`config.mk`:
```
export PLATFORM = ihp-sg13g2
export DESIGN_NAME = baud_tick_gen_flat
export DESIGN_NICKNAME = d
export VERILOG_FILES = /design/src/rtl/baud_tick_gen_if.sv /design/src/rtl/baud_tick_gen.sv /design/src/flat_wrapper.sv
export SDC_FILE = /design/constraint.sdc
export NUM_CORES = 1
export LEC_CHECK = 0
export ABC_AREA = 1
export BUFFER_PORTS_ARGS = -buffer_cell sg13g2_buf_2
export CAP_MARGIN = 30
export CELL_PAD_IN_SITES_DETAIL_PLACEMENT = 1
export CELL_PAD_IN_SITES_GLOBAL_PLACEMENT = 1
export CORE_MARGIN = 20
export CORE_UTILIZATION = 25
export DETAILED_ROUTE_END_ITERATION = 10
export MAX_ROUTING_LAYER = Metal4
export PLACE_DENSITY = 0.56
export SYNTH_ARGS = -nofsm -noshare
export SYNTH_HDL_FRONTEND = slang
export SYNTH_SLANG_ARGS = --single-unit
```
`constraint.sdc`:
```
create_clock -name clk_i -period 1 [get_ports clk_i]
set_input_delay 0.1 -clock clk_i [delete_from_list [all_inputs] [get_ports clk_i]]
set_output_delay 0.1 -clock clk_i [all_outputs]
set_load 0.01 [all_outputs]
```
`src/rtl/baud_tick_gen_if.sv`:
```
// Control/status bundle for baud_tick_gen: divisor load, phase sync, enable and tick outputs.
// Master drives the controls; the generator (slave) drives tick, bit_tick and div_q.
interface baud_tick_gen_if #(
    parameter int unsigned DIV_W  = 16,
    parameter int unsigned FRAC_W = 4
);
    logic              en;
    logic              div_wr;
    logic [DIV_W-1:0]  div_val;
    logic [FRAC_W-1:0] frac_val;
    logic              sync;
    logic              tick;
    logic              bit_tick;
    logic [DIV_W-1:0]  div_q;

    modport master (
        output en, div_wr, div_val, frac_val, sync,
        input  tick, bit_tick, div_q
    );

    modport slave (
        input  en, div_wr, div_val, frac_val, sync,
        output tick, bit_tick, div_q
    );
endinterface

```
`src/rtl/baud_tick_gen.sv`:
```
// Runtime-programmable oversample/bit tick generator for the UART blocks.
// Define BAUD_TICK_GEN_FRAC_EN to enable the fractional divisor accumulator.
module baud_tick_gen #(
    parameter int unsigned DIV_W       = 16,
    parameter int unsigned DIV_DEFAULT = 325,
    parameter int unsigned OVS         = 16,
    parameter int unsigned OVS_W       = 4,
    parameter int unsigned FRAC_W      = 4
) (
    input  logic           clk_i,
    input  logic           reset_i,
    baud_tick_gen_if.slave bus
);

`ifdef BAUD_TICK_GEN_FRAC_EN
    // One extra bit so div_q+1 stays representable when the stretch flag is set.
    localparam int unsigned CNT_W = DIV_W + 1;
`else
    localparam int unsigned CNT_W = DIV_W;
`endif

    logic [CNT_W-1:0] cnt_q, cnt_d, term;
    logic [OVS_W-1:0] ovs_q, ovs_d;
    logic [DIV_W-1:0] div_reg_q, div_reg_d;
    logic             tick_q, tick_d;
    logic             bit_tick_q, bit_tick_d;

`ifdef BAUD_TICK_GEN_FRAC_EN
    logic [FRAC_W-1:0] frac_q, frac_d;
    logic [FRAC_W-1:0] acc_q, acc_d;
    logic              stretch_q, stretch_d;
    logic [FRAC_W:0]   acc_sum;

    assign term    = {1'b0, div_reg_q} + CNT_W'(stretch_q);
    assign acc_sum = {1'b0, acc_q} + {1'b0, frac_q};
`else
    logic unused_frac;

    assign term        = div_reg_q;
    assign unused_frac = ^bus.frac_val;
`endif

    always_comb begin
        cnt_d      = cnt_q;
        ovs_d      = ovs_q;
        div_reg_d  = div_reg_q;
        tick_d     = 1'b0;
        bit_tick_d = 1'b0;
`ifdef BAUD_TICK_GEN_FRAC_EN
        frac_d     = frac_q;
        acc_d      = acc_q;
        stretch_d  = stretch_q;
`endif
        if (bus.div_wr) begin
            div_reg_d = bus.div_val;
            cnt_d     = '0;
            ovs_d     = '0;
`ifdef BAUD_TICK_GEN_FRAC_EN
            frac_d    = bus.frac_val;
            acc_d     = '0;
            stretch_d = 1'b0;
`endif
        end else if (bus.sync) begin
            cnt_d     = '0;
            ovs_d     = '0;
`ifdef BAUD_TICK_GEN_FRAC_EN
            acc_d     = '0;
            stretch_d = 1'b0;
`endif
        end else if (bus.en) begin
            if (cnt_q == term) begin
                cnt_d  = '0;
                tick_d = 1'b1;
                if (ovs_q == OVS_W'(OVS - 1)) begin
                    ovs_d      = '0;
                    bit_tick_d = 1'b1;
                end else begin
                    ovs_d = ovs_q + OVS_W'(1);
                end
`ifdef BAUD_TICK_GEN_FRAC_EN
                acc_d     = acc_sum[FRAC_W-1:0];
                stretch_d = acc_sum[FRAC_W];
`endif
            end else begin
                cnt_d = cnt_q + CNT_W'(1);
            end
        end
    end

    always_ff @(posedge clk_i) begin
        if (reset_i) begin
            cnt_q      <= '0;
            ovs_q      <= '0;
            div_reg_q  <= DIV_W'(DIV_DEFAULT);
            tick_q     <= 1'b0;
            bit_tick_q <= 1'b0;
`ifdef BAUD_TICK_GEN_FRAC_EN
            frac_q     <= '0;
            acc_q      <= '0;
            stretch_q  <= 1'b0;
`endif
        end else begin
            cnt_q      <= cnt_d;
            ovs_q      <= ovs_d;
            div_reg_q  <= div_reg_d;
            tick_q     <= tick_d;
            bit_tick_q <= bit_tick_d;
`ifdef BAUD_TICK_GEN_FRAC_EN
            frac_q     <= frac_d;
            acc_q      <= acc_d;
            stretch_q  <= stretch_d;
`endif
        end
    end

    assign bus.tick     = tick_q;
    assign bus.bit_tick = bit_tick_q;
    assign bus.div_q    = div_reg_q;

endmodule

```
`src/flat_wrapper.sv`:
```
// flat-port wrapper written by rule: the top's interface ports become plain ports
module baud_tick_gen_flat 
#(
    parameter int unsigned DIV_W       = 16,
    parameter int unsigned DIV_DEFAULT = 325,
    parameter int unsigned OVS         = 16,
    parameter int unsigned OVS_W       = 4,
    parameter int unsigned FRAC_W      = 4
)
  (clk_i, reset_i, bus_en, bus_div_wr, bus_div_val, bus_frac_val, bus_sync, bus_tick, bus_bit_tick, bus_div_q);
  baud_tick_gen_if #(.DIV_W(DIV_W), .FRAC_W(FRAC_W)) bus_i ();
  input  logic clk_i;
  input  logic reset_i;
  input wire logic [$bits(bus_i.en)-1:0] bus_en;
  input wire logic [$bits(bus_i.div_wr)-1:0] bus_div_wr;
  input wire logic [$bits(bus_i.div_val)-1:0] bus_div_val;
  input wire logic [$bits(bus_i.frac_val)-1:0] bus_frac_val;
  input wire logic [$bits(bus_i.sync)-1:0] bus_sync;
  output wire logic [$bits(bus_i.tick)-1:0] bus_tick;
  output wire logic [$bits(bus_i.bit_tick)-1:0] bus_bit_tick;
  output wire logic [$bits(bus_i.div_q)-1:0] bus_div_q;
  assign bus_i.en = bus_en;
  assign bus_i.div_wr = bus_div_wr;
  assign bus_i.div_val = bus_div_val;
  assign bus_i.frac_val = bus_frac_val;
  assign bus_i.sync = bus_sync;
  assign bus_tick = bus_i.tick;
  assign bus_bit_tick = bus_i.bit_tick;
  assign bus_div_q = bus_i.div_q;
  baud_tick_gen #(.DIV_W(DIV_W), .DIV_DEFAULT(DIV_DEFAULT), .OVS(OVS), .OVS_W(OVS_W), .FRAC_W(FRAC_W)) u_core (.clk_i(clk_i), .reset_i(reset_i), .bus(bus_i));
endmodule
```
==> key figures, run 1 <==
STA
  – Worst-margin pin slew: roughly 0.21 ns
  – Min Clock Period, post-route: about 1.1 ns
  – Final Cycle Share: 108%
  – Worst Clk Skew: 0.00683 ns
  – Slew headroom: ~92%
  – Fmax: between 900 and 1000 MHz
  – Max-fanout violation count: 0
  – Worst setup margin: -0.0780 ns
  – Max-slew violation count: 0
  – Setup Viol. Count Final: 20
  – Setup_tns: -0.899 ns
  – Unrepaired setup endpoints after global routing: yes
  – Final hold violations: 0

Finish
  – Nets@finish: ~390
  – Most frequent cells in the layout: buf_1 (57), buf_2 (43), tiehi (38)
  – Share of layout cells above drive strength 1: 28.6%
  – FF/Latch Area: 0.00188 mm^2
  – Util after Layout: a little over a third
  – Non-filler cells, final: between 300 and 400
  – Area of the multi-input gates: around 0.0015 mm^2
  – Number of diodes: 0
  – Commonest non-fill, non-tap cell in the layout: buf_1
  – Area growth syn-to-layout: 36.4%
  – Filler instances: approximately 1000

Die
  – Die height: roughly 160 um
  – Tap Count: 0
  – Core ar.: about 0.013 mm^2
  – Die span in x: roughly 160 um
  – I/O pins: between 40 and 50
  – Die footprint: about 0.025 mm^2
  – Row count: 30
  – Initial Util: approximately a quarter

Drt
  – DR WL/cell: ~21 um
  – DRC violations left: 0
  – Drt pass-1 iters: 4
  – Routed vias: ~1800
  – ANT nets after route: 0
  – WL Metal3: 3420 um
  – Drt total wl: just under 8000 um
  – Wire length on Metal2: between 4000 and 5000 um
  – DR iter-0 viols: 58
  – Metal4 wire len: roughly 52 um
  – Via-to-Cell Ratio: 4.82

Setup path
  – Worst endpoint data arrival time: between 1 and 1.5 ns
  – CP max FO: 4
  – Endpoint type of the worst setup path: flip-flop
  – Req. time, crit path: roughly 1.1 ns
  – Startpoint types: flip-flop
  – Crit Path Category: flip-flop to flip-flop

Clock tree
  – CTS H-tree depth: 3
  – CTS tree: built
  – Worst-path clk slew: roughly 0.040 ns
  – Clock Tree Root: buf_4
  – Post-CTS Hold Fix Bufs: 0
  – Clock Tree Buf Depth: 2
  – Clk sinks: 38
  – TritonCTS Buffers: 9
  – Worst-Skew Late Latency: about 0.23 ns

GRT
  – First-pass GRT wire length: approximately 12000 um
  – GRT Residual Overflow: 0
  – Initial antenna violation count: 0
  – Vias in the first global route: slightly below 2000
  – Gr usage total: slightly above 6%
  – Largest net degree at the start of global routing: 9

Placement
  – DP HPWL: roughly 6400 um
  – Dpl ws: -0.179 ns
  – Placed cell count: roughly 350
  – Gpl congestion: roughly 0.64
  – PortBufs: 38

Power
  – IR drop worst, VDD: around 4400 uV
  – Total power: ~3000 uW
  – P per Cell Area: approximately 630 mW/mm^2
  – Leakage: around 0.52 uW

Min path
  – HP Class: primary input to flip-flop

Synth
  – Ys Warns: 1
  – Cells after synthesis: ~220
  – Seq/Total Area, Yosys: a little over half
  – #FFs+latches synth: 38
  – Distinct cell type count after synthesis: 23
  – Mapped Area: between 0.003 and 0.004 mm^2
  – Syn_area_per_cell: 15.9 um^2

Flow run
  – Maxcap violations: 0

Outcome
  – Status: finished with violations
  – Failing checks: setup timing
==> layer usage <==
layer	GRT usage, %	part of all wire (%)	vias to the layer above
Metal2	11.6	56	755
Metal3	6.72	44	12
Metal1	-	-	1001
Metal5	-	0	-
Metal4	0	0.66	0
==> cell type report <==
| cell class | count | share of cell area, % |
|---|---|---|
| clock buffer | 9 | 2.69 |
| clock inverter | 2 | 0.224 |
| inverter | 30 | 3.78 |
| multi-input combinational | 149 | 31.7 |
| sequential | 38 | 38.8 |
| tie | 38 | 5.69 |
| timing repair buffer | 101 | 17.1 |
==> metrics by stage <==
step	cell area [um^2]	hold slack (ns)
CTS	4800	0.0124
global route	4850	0.00499
detailed placement	4560	0.270
floorplan	3820	0.199
global placement	4560	0.268
finish	4850	0.0304
==> logic make-up (layout without fill, tap and decap cells) <==
family	count (synthesis)	in the layout	share of synthesized area, %
AOI/OAI and AO/OA	45	45	11.8
and+or+nand+nor	85	85	21.2
buffers and inverters	36	142	6.73
xor gates and xnor gates	19	19	7.76
DFF	38	38	52.3
other	1	38	0.204
==> Yosys cell counts <==
library cell	n	area, um^2
a21oi_1	25	227
a221oi_1	2	29.0
and3_1	3	38.1
buf_1	5	36.3
buf_8	1	23.6
dfrbpq_1	38	1860
inv_1	25	136
inv_2	3	21.8
inv_4	2	21.8
nand2_1	28	203
nand2_2	7	76.2
nand2b_1	3	27.2
nand3_1	8	72.6
nand4_1	2	21.8
nor2_1	17	123
nor2_2	2	21.8
nor2b_2	3	38.1
nor3_1	8	72.6
nor3_2	3	49.0
o21ai_1	18	163
or2_1	1	9.07
tiehi	1	7.26
xnor2_1	19	276
==> power breakdown <==
group	switching, uW	total, uW	internal (uW)
Combinational	134	233	99.0
Sequential	17.1	2110	2090
Clock	363	699	336
==> flip-flops by register name, indices dropped and copies added (netlist names) <==
| signal | cells |
|---|---|
| u_core.bus.tick | 1 |
| u_core.bus.div_q | 16 |
| u_core.cnt_q | 16 |
| u_core.bus.bit_tick | 1 |
| u_core.ovs_q | 4 |
==> worst max-delay path, stage by stage (launching register included) <==
cell and delay, ns:
dfrbpq_2 0.22, nand2_2 0.05, nor3_2 0.11, buf_1 0.11, and3_1 0.13, nand2_2 0.06
nor2b_2 0.07, nand2_1 0.09, a21oi_1 0.11
==> path summary, 6_finish.rpt <==
path,start,endpoint,slack [ns],cells past startpoint
max,u_core.cnt_q[4]$_SDFFE_PP0P_,u_core.cnt_q[10]$_SDFFE_PP0P_,-0.08,8
min,bus_div_val[14],u_core.bus.div_q[14]$_SDFFE_PP0P_,0.03,3
max reg2reg,u_core.cnt_q[4]$_SDFFE_PP0P_,u_core.cnt_q[10]$_SDFFE_PP0P_,-0.08,8
min reg2reg,u_core.ovs_q[3]$_SDFFE_PP0P_,u_core.bus.bit_tick$_SDFF_PP0_,0.32,2
==> timing repair <==
action	4_1_cts	5_1_grt
endpoints found under the setup margin	22	22
endpoints found under the hold margin	0	0
setup buffers	2	2
gates resized for setup	25	10
pin swaps	8	10
No activity file was read; power rests on OpenSTA's default activity.
==> inputs of run 2 (changes only) <==
SETUP_SLACK_MARGIN = 0.4   (was default)
==> run 2 against run 1 <==
  * Critical path type unchanged
  * Worst setup slack got worse by 0.032 ns
  * Wire length shrank 0.59%
  * Clock power grew 8.2%
  * Largest cell class unchanged
  * Combinational power is 64% higher
  * The flow still finishes with violations (setup timing)
==> key figures, run 2 (same netlist as run 1, synthesis figures left out) <==
Setup path
  – CP max stage delay: 0.23 ns (was 0.22 ns)
  – Req. time, crit path: 1.10 ns (about the same)
  – Startpoint types: flip-flop (unchanged)
  – Worst endpoint data arrival time: 1.21 ns (was 1.18 ns)
  – Worst-path cell chain: inv_4, nor3_2, nand2_2, nor2b_2, nand3_1, nand2b_1, nand3_1, a21oi_2 (was nand2_2, nor3_2, buf_1, and3_1, nand2_2, nor2b_2, nand2_1, a21oi_1)
  – Crit Path Category: flip-flop to flip-flop (unchanged)
  – CP delay by family, top: simple AND/OR/NAND/NOR gates (unchanged)
  – Cells on worst reg2reg path: 8 (unchanged)
  – Crit-path most repeated cell: nand3_1 (was nand2_2)
  – WP depth: 8 (unchanged)
  – Cell type of the slowest stage on the worst timing path: dfrbpq_2 (unchanged)
  – Buf/Inv on CP: 1 (unchanged)
  – CP max FO: 3 (was 4)
  – Endpoint type of the worst setup path: flip-flop (unchanged)

Drt
  – ANT nets after route: 0 (unchanged)
  – DRC violations left: 0 (unchanged)
  – Drt pass-1 iters: 4 (unchanged)
  – Via-to-Cell Ratio: 4.79 (was 4.82)
  – Drt total wl: 7810 um (was 7860 um)
  – DR WL/cell: 20.9 um (was 21.4 um)
  – Routed vias: 1786 (was 1768)
  – DR iter-0 viols: 62 (was 58)

Power
  – Internal power component: 2710 uW (was 2520 uW)
  – Net load switching power: 549 uW (was 514 uW)
  – P per Cell Area: 595 mW/mm^2 (was 626 mW/mm^2)
  – Leakage: 0.503 uW (was 0.522 uW)
  – Clock power frac: 23.2% (was 23.0%)
  – IR drop worst, VDD: 11700 uV (was 4410 uV)
  – Total power: 3260 uW (was 3040 uW)
  – Power share of the combinational group: 11.7% (was 7.7%)
  – Seq pwr share: 65.2% (was 69.3%)
  – Switching Fraction: 16.8% (was 16.9%)

STA
  – Worst setup margin: -0.110 ns (was -0.0780 ns)
  – Setup Viol. Count Final: 20 (unchanged)
  – Max-slew violation count: 0 (unchanged)
  – Slew headroom: 91.7% (about the same)
  – Max-fanout violation count: 0 (unchanged)
  – Worst-margin pin slew: 0.208 ns (about the same)
  – Worst Clk Skew: 0.00726 ns (was 0.00683 ns)
  – Final Cycle Share: 111% (was 108%)
  – Final hold violations: 0 (unchanged)
  – Hold WS: 0.0329 ns (was 0.0304 ns)
  – Fmax: 901 MHz (was 928 MHz)
  – Setup_tns: -0.856 ns (was -0.899 ns)
  – Min Clock Period, post-route: 1.11 ns (was 1.08 ns)
  – Unrepaired setup endpoints after global routing: yes (unchanged)

Finish
  – Nets@finish: 394 (was 392)
  – Filler instances: 977 (was 1024)
  – Number of diodes: 0 (unchanged)
  – Share of layout cells above drive strength 1: 39.7% (was 28.6%)
  – Non-filler cells, final: 373 (was 367)
  – Most frequent cells in the layout: buf_1 (39), tiehi (38), buf_8 (35) (was buf_1 (57), buf_2 (43), tiehi (38))
  – Commonest non-fill, non-tap cell in the layout: buf_1 (unchanged)
  – Area growth syn-to-layout: 54.3% (was 36.4%)

Die
  – Row count: 30 (unchanged)
  – I/O pins: 43 (unchanged)
  – Core ar.: 0.0135 mm^2 (unchanged)
  – Die footprint: 0.0254 mm^2 (unchanged)
  – Initial Util: 26.3% (unchanged)
  – Die span in x: 159 um (unchanged)
  – Die height: 159 um (unchanged)
  – Tap Count: 0 (unchanged)

Min path
  – Hold path depth: 3 (unchanged)
  – HP Class: primary input to flip-flop (unchanged)

Flow run
  – Maxcap violations: 0 (unchanged)

GRT
  – First-pass GRT wire length: 12200 um (was 12300 um)
  – GR peak layer: Metal2 (unchanged)
  – Routing usage on Metal4: 0% (unchanged)
  – Largest net degree at the start of global routing: 9 (unchanged)
  – GRT Residual Overflow: 0 (unchanged)
  – Metal3 Use GR: 6.84% (was 6.72%)
  – Global-route Metal2 utilization: 10.8% (was 11.6%)
  – Vias in the first global route: 1953 (was 1950)
  – Gr usage total: 5.97% (was 6.15%)
  – Initial antenna violation count: 0 (unchanged)

Outcome
  – Failing checks: setup timing (unchanged)
  – Status: finished with violations (unchanged)

Placement
  – Gpl congestion: 0.638 (was 0.642)
  – Dpl ws: -0.0680 ns (was -0.179 ns)
  – PortBufs: 38 (unchanged)
  – Placed cell count: 346 (was 352)
  – DP HPWL: 5960 um (was 6380 um)

Clock tree
  – TritonCTS Buffers: 9 (unchanged)
  – Clock Tree Root: buf_4 (unchanged)
  – CTS tree: built (unchanged)
  – Worst-Skew Late Latency: 0.23 ns (about the same)
  – Clk sinks: 38 (unchanged)
  – Worst-path clk slew: 0.05 ns (was 0.04 ns)
  – CTS H-tree depth: 3 (unchanged)
  – Clock Tree Buf Depth: 2 (unchanged)
-- run 2: path summary, 6_finish.rpt --
path | end | slack [ns] | start
hold / removal | u_core.bus.div_q[14]$_SDFFE_PP0P_ | 0.03 | bus_div_val[14]
setup reg to reg | u_core.cnt_q[14]$_SDFFE_PP0P_ | -0.11 | u_core.cnt_q[2]$_SDFFE_PP0P_
setup / recovery | u_core.cnt_q[14]$_SDFFE_PP0P_ | -0.11 | u_core.cnt_q[2]$_SDFFE_PP0P_
hold reg to reg | u_core.bus.bit_tick$_SDFF_PP0_ | 0.31 | u_core.ovs_q[3]$_SDFFE_PP0P_
-- run 2: layer usage --
metal	vias up	wire, um
Metal1	1014	-
Metal2	754	4440
Metal3	18	3320
Metal4	0	51
Metal5	-	0
-- run 2: cell type report --
cell class | count | area, um^2 | area share (%)
Sequential cell | 38 | 1910 | 34.8
Multi-Input combinational cell | 149 | 1550 | 28.3
Timing Repair Buffer | 103 | 1390 | 25.3
Tie cell | 38 | 276 | 5.03
Inverter | 30 | 189 | 3.44
Clock buffer | 13 | 160 | 2.91
Clock inverter | 2 | 10.9 | 0.198
-- run 2: repair_timing --
| item | 4_1_cts | 5_1_grt |
|---|---|---|
| resized for setup | 48 | 37 |
| setup buffers | 7 | 5 |
| setup endpoints to repair | 39 | 50 |
| pin swaps | 8 | 8 |
| hold buffers | 0 | 0 |
-- run 2: power by group through the flow --
| stage | Combinational (uW) | Sequential, uW | Clock, uW |
|---|---|---|---|
| 2_1_floorplan | 104 | 2160 | 0 |
| 3_3_place_gp | 225 | 2140 | 0 |
| 3_5_place_dp | 227 | 2150 | 0 |
| 4_1_cts | 307 | 2120 | 793 |
| 5_1_grt | 416 | 2130 | 855 |
| 6_report | 381 | 2130 | 756 |
-- run 2: tightest hold or removal path, cell delays in order --
cell and delay [ns]:
buf_2 0.06, inv_1 0.03, a21oi_1 0.05
-- run 2: metrics by stage --
| step | util [%] | cell area, um^2 |
|---|---|---|
| 3_5_place_dp | 33.9 | 4580 |
| 4_1_cts | 38.1 | 5140 |
| 6_report | 40.6 | 5490 |
| 3_3_place_gp | 33.9 | 4580 |
| 2_1_floorplan | - | 3880 |
| 5_1_grt | 40.6 | 5490 |
==> inputs of run 3 (changes only) <==
ABC_AREA = 0   (was 1)
PLACE_DENSITY = 0.55   (was 0.56)
==> run 3 against run 2 <==
  * The flow still finishes with violations (setup timing)
  * Critical path depth is the same
  * Wire length grew 4.7%
  * Fmax shrank 9.7%
  * Clock power grew 0.8%
  * Cell count shrank 3.8%
  * Via count shrank 2.6%
  * Combinational power shrank 15%
  * First-iteration DRC count shrank 50%
  * Non-clock buffer count grew 8
  * Utilization grew 0.19 points
  * Critical path type unchanged
  * Critical endpoint is now u_core.cnt_q[11]$_SDFFE_PP0P_
==> key figures, run 3 <==
Outcome
  – Status: finished with violations (unchanged)
  – Failing checks: setup timing (unchanged)

Synth
  – Mapped Area: 0.00356 mm^2 (about the same)
  – Distinct cell type count after synthesis: 27 (was 23)
  – Cells after synthesis: 206 (was 224)
  – Seq/Total Area, Yosys: 52.2% (was 52.3%)
  – Ys Warns: 1 (unchanged)
  – Leading area contributor after synthesis: dfrbpq_1 (unchanged)
  – Main synth FF type: dfrbpq_1 (unchanged)
  – #FFs+latches synth: 38 (unchanged)
  – Top-area cell type share of the netlist area: 52.2% (was 52.3%)
  – Synth top cells by count: dfrbpq_1 (38), nand2_1 (24), xor2_1 (24) (was dfrbpq_1 (38), nand2_1 (28), a21oi_1 (25), inv_1 (25), xnor2_1 (19))
  – Syn_area_per_cell: 17.3 um^2 (was 15.9 um^2)
  – Synth area leaders: dfrbpq_1 (52%), xor2_1 (9.8%), nand2_1 (4.9%), a21oi_1 (4.3%), nor2_1 (3.5%) (was dfrbpq_1 (52%), xnor2_1 (7.8%), a21oi_1 (6.4%), nand2_1 (5.7%), o21ai_1 (4.6%))
  – Most frequent cell after synthesis: dfrbpq_1 (unchanged)

Finish
  – Most frequent cells in the layout: buf_1 (42), tiehi (38), buf_8 (36) (was buf_1 (39), tiehi (38), buf_8 (35))
  – Number of diodes: 0 (unchanged)
  – Area growth syn-to-layout: 54.7% (was 54.3%)
  – Non-filler cells, final: 359 (was 373)
  – Filler instances: 963 (was 977)
  – Share of layout cells above drive strength 1: 34.0% (was 39.7%)
  – Nets@finish: 379 (was 394)
  – Commonest non-fill, non-tap cell in the layout: buf_1 (unchanged)
  – Final instance area: 0.00551 mm^2 (was 0.00549 mm^2)

STA
  – Max-slew violation count: 0 (unchanged)
  – Final Cycle Share: 123% (was 111%)
  – Min Clock Period, post-route: 1.23 ns (was 1.11 ns)
  – Fmax: 814 MHz (was 901 MHz)
  – Unrepaired setup endpoints after global routing: yes (unchanged)
  – Worst-margin pin slew: 0.315 ns (was 0.208 ns)
  – Setup Viol. Count Final: 22 (was 20)
  – Slew headroom: 87.4% (was 91.7%)
  – Worst setup margin: -0.229 ns (was -0.110 ns)
  – Final hold violations: 0 (unchanged)
  – Setup_tns: -4.18 ns (was -0.856 ns)
  – Worst Clk Skew: 0.00259 ns (was 0.00726 ns)
  – Max-fanout violation count: 0 (unchanged)

Min path
  – Hold path depth: 3 (unchanged)
  – HP Class: primary input to flip-flop (unchanged)
  – HP Start: bus_div_val[7] (was bus_div_val[14])
  – WHS Endpoint: u_core.bus.div_q[7]$_SDFFE_PP0P_ (was u_core.bus.div_q[14]$_SDFFE_PP0P_)

Clock tree
  – CTS tree: built (unchanged)
  – CTS H-tree depth: 3 (unchanged)
  – Clock Tree Root: buf_4 (unchanged)
  – Clk sinks: 38 (unchanged)
  – Worst-path clk slew: 0.04 ns (was 0.05 ns)
  – Clock Tree Buf Depth: 2 (unchanged)
  – TritonCTS Buffers: 9 (unchanged)
  – Worst-Skew Late Latency: 0.23 ns (about the same)

GRT
  – Vias in the first global route: 1913 (was 1953)
  – Gr usage total: 6.13% (was 5.97%)
  – First-pass GRT wire length: 12400 um (was 12200 um)
  – Initial antenna violation count: 0 (unchanged)
  – Largest net degree at the start of global routing: 9 (unchanged)
  – GRT Residual Overflow: 0 (unchanged)

Die
  – I/O pins: 43 (unchanged)
  – Die span in x: 159 um (about the same)
  – Core ar.: 0.0135 mm^2 (unchanged)
  – Tap Count: 0 (unchanged)
  – Initial Util: 26.4% (was 26.3%)
  – Die footprint: 0.0254 mm^2 (about the same)
  – Die height: 159 um (about the same)
  – Row count: 30 (unchanged)

Placement
  – Gpl congestion: 0.670 (was 0.638)
  – PortBufs: 38 (unchanged)
  – DP HPWL: 6220 um (was 5960 um)
  – Placed cell count: 331 (was 346)
  – Placed Area: 0.00456 mm^2 (was 0.00458 mm^2)

Power
  – IR drop worst, VDD: 3840 uV (was 11700 uV)
  – Net load switching power: 515 uW (was 549 uW)
  – Power share of the combinational group: 10.1% (was 11.7%)
  – Switching Fraction: 16.1% (was 16.8%)
  – Total power: 3200 uW (was 3260 uW)
  – Internal power component: 2680 uW (was 2710 uW)
  – P per Cell Area: 580 mW/mm^2 (was 595 mW/mm^2)
  – Seq pwr share: 66.0% (was 65.2%)
  – Clock power frac: 23.8% (was 23.2%)
  – Leakage: 0.504 uW (was 0.503 uW)

Drt
  – Drt pass-1 iters: 4 (unchanged)
  – Via-to-Cell Ratio: 4.85 (was 4.79)
  – DRC violations left: 0 (unchanged)
  – DR WL/cell: 22.8 um (was 20.9 um)
  – ANT nets after route: 0 (unchanged)
  – Routed vias: 1740 (was 1786)
  – DR iter-0 viols: 31 (was 62)
  – Drt total wl: 8180 um (was 7810 um)

Setup path
  – Buf/Inv on CP: 3 (was 1)
  – Req. time, crit path: 1.12 ns (was 1.10 ns)
  – Cell type of the slowest stage on the worst timing path: dfrbpq_2 (unchanged)
  – Cells on worst reg2reg path: 8 (unchanged)
  – Endpoint type of the worst setup path: flip-flop (unchanged)
  – Crit Path Category: flip-flop to flip-flop (unchanged)
  – Worst endpoint data arrival time: 1.35 ns (was 1.21 ns)
  – Startpoint types: flip-flop (unchanged)
  – R2R Setup Slk: -0.23 ns (was -0.11 ns)
  – WP depth: 8 (unchanged)
  – Worst-path cell chain: xor2_1, nor4_2, buf_2, nand4_1, buf_4, o21ai_1, buf_4, nor2_1 (was inv_4, nor3_2, nand2_2, nor2b_2, nand3_1, nand2b_1, nand3_1, a21oi_2)
  – R2r endpoint: u_core.cnt_q[11]$_SDFFE_PP0P_ (was u_core.cnt_q[14]$_SDFFE_PP0P_)
  – Crit-path most repeated cell: buf_4 (was nand3_1)
  – CP delay by family, top: buffers and inverters (was simple AND/OR/NAND/NOR gates)
  – CP max FO: 8 (was 3)
  – CP max stage delay: 0.20 ns (was 0.23 ns)
  – Reg-to-Reg Start: u_core.bus.div_q[8]$_SDFFE_PP1P_ (was u_core.cnt_q[2]$_SDFFE_PP0P_)

Flow run
  – Maxcap violations: 0 (unchanged)
[run 3: cell type report]
| type | count | area (um^2) | area share (%) |
|---|---|---|---|
| clock buffers | 14 | 167 | 3.03 |
| clock inverters | 2 | 10.9 | 0.197 |
| inverters | 3 | 16.3 | 0.296 |
| multi-input cells | 153 | 1650 | 30.0 |
| flip-flops and latches | 38 | 1910 | 34.7 |
| tie cells | 38 | 276 | 5.00 |
| repair buffers | 111 | 1480 | 26.8 |
[run 3: worst reg2reg max path, stage by stage (launching register included)]
cell and delay, ns:
dfrbpq_2 0.20, xor2_1 0.11, nor4_2 0.14, buf_2 0.11, nand4_1 0.11, buf_4 0.12, o21ai_1 0.11, buf_4 0.16
nor2_1 0.06
[run 3: cells by family (layout without fill, tap and decap cells)]
group | count (synthesis) | after routing | share of synthesized area [%]
AND/OR/NAND/NOR | 97 | 97 | 24.8
buffers and inverters | 14 | 130 | 3.16
XOR/XNOR | 28 | 28 | 11.4
other | 1 | 38 | 0.204
multiplexers | 4 | 4 | 2.04
AO/OA/AOI/OAI | 24 | 24 | 6.11
flip-flops | 38 | 38 | 52.2
[run 3: stage by stage]
stage | hold slack, ns | setup WS (ns) | utilization [%]
global route | 0.0260 | -0.307 | 40.8
detailed placement | 0.281 | -0.278 | 33.8
finish | 0.0444 | -0.229 | 40.8
global placement | 0.279 | -0.270 | 33.8
CTS | 0.0315 | -0.233 | 38.1
floorplan | 0.206 | -0.127 | -
[run 3: power groups by stage]
stage | registers (uW) | logic, uW | clock network, uW
after floorplan | 2130 | 97.4 | 0
after global placement | 2120 | 203 | 0
after detailed placement | 2120 | 205 | 0
after CTS | 2100 | 270 | 794
after global routing | 2110 | 351 | 864
final | 2110 | 325 | 762
[run 3: worst max path at each step]
stage | endpoint | slack [ns] | start
3_5_place_dp | u_core.ovs_q[0]$_SDFFE_PP0P_ | -0.28 | u_core.cnt_q[2]$_SDFFE_PP0P_
2_1_floorplan | u_core.cnt_q[11]$_SDFFE_PP0P_ | -0.13 | u_core.cnt_q[2]$_SDFFE_PP0P_
4_1_cts | u_core.cnt_q[6]$_SDFFE_PP0P_ | -0.23 | u_core.bus.div_q[8]$_SDFFE_PP1P_
6_report | u_core.cnt_q[11]$_SDFFE_PP0P_ | -0.23 | u_core.bus.div_q[8]$_SDFFE_PP1P_
5_1_grt | u_core.ovs_q[3]$_SDFFE_PP0P_ | -0.31 | u_core.bus.div_q[8]$_SDFFE_PP1P_
3_3_place_gp | u_core.ovs_q[0]$_SDFFE_PP0P_ | -0.27 | u_core.cnt_q[2]$_SDFFE_PP0P_
[run 3: what timing repair did]
item,in CTS,in global routing
setup buffers,8,4
setup endpoints to repair,43,52
gates resized for setup,51,48
hold buffers,0,0
pin swaps,7,10
[run 3: layer usage]
| metal | track usage, % | vias to the layer above | routed length [um] |
|---|---|---|---|
| Metal3 | 7.34 | 6 | 3630 |
| Metal4 | 0 | 0 | 28 |
| Metal1 | - | 994 | - |
| Metal2 | 10.7 | 740 | 4520 |
| Metal5 | - | - | 0 |
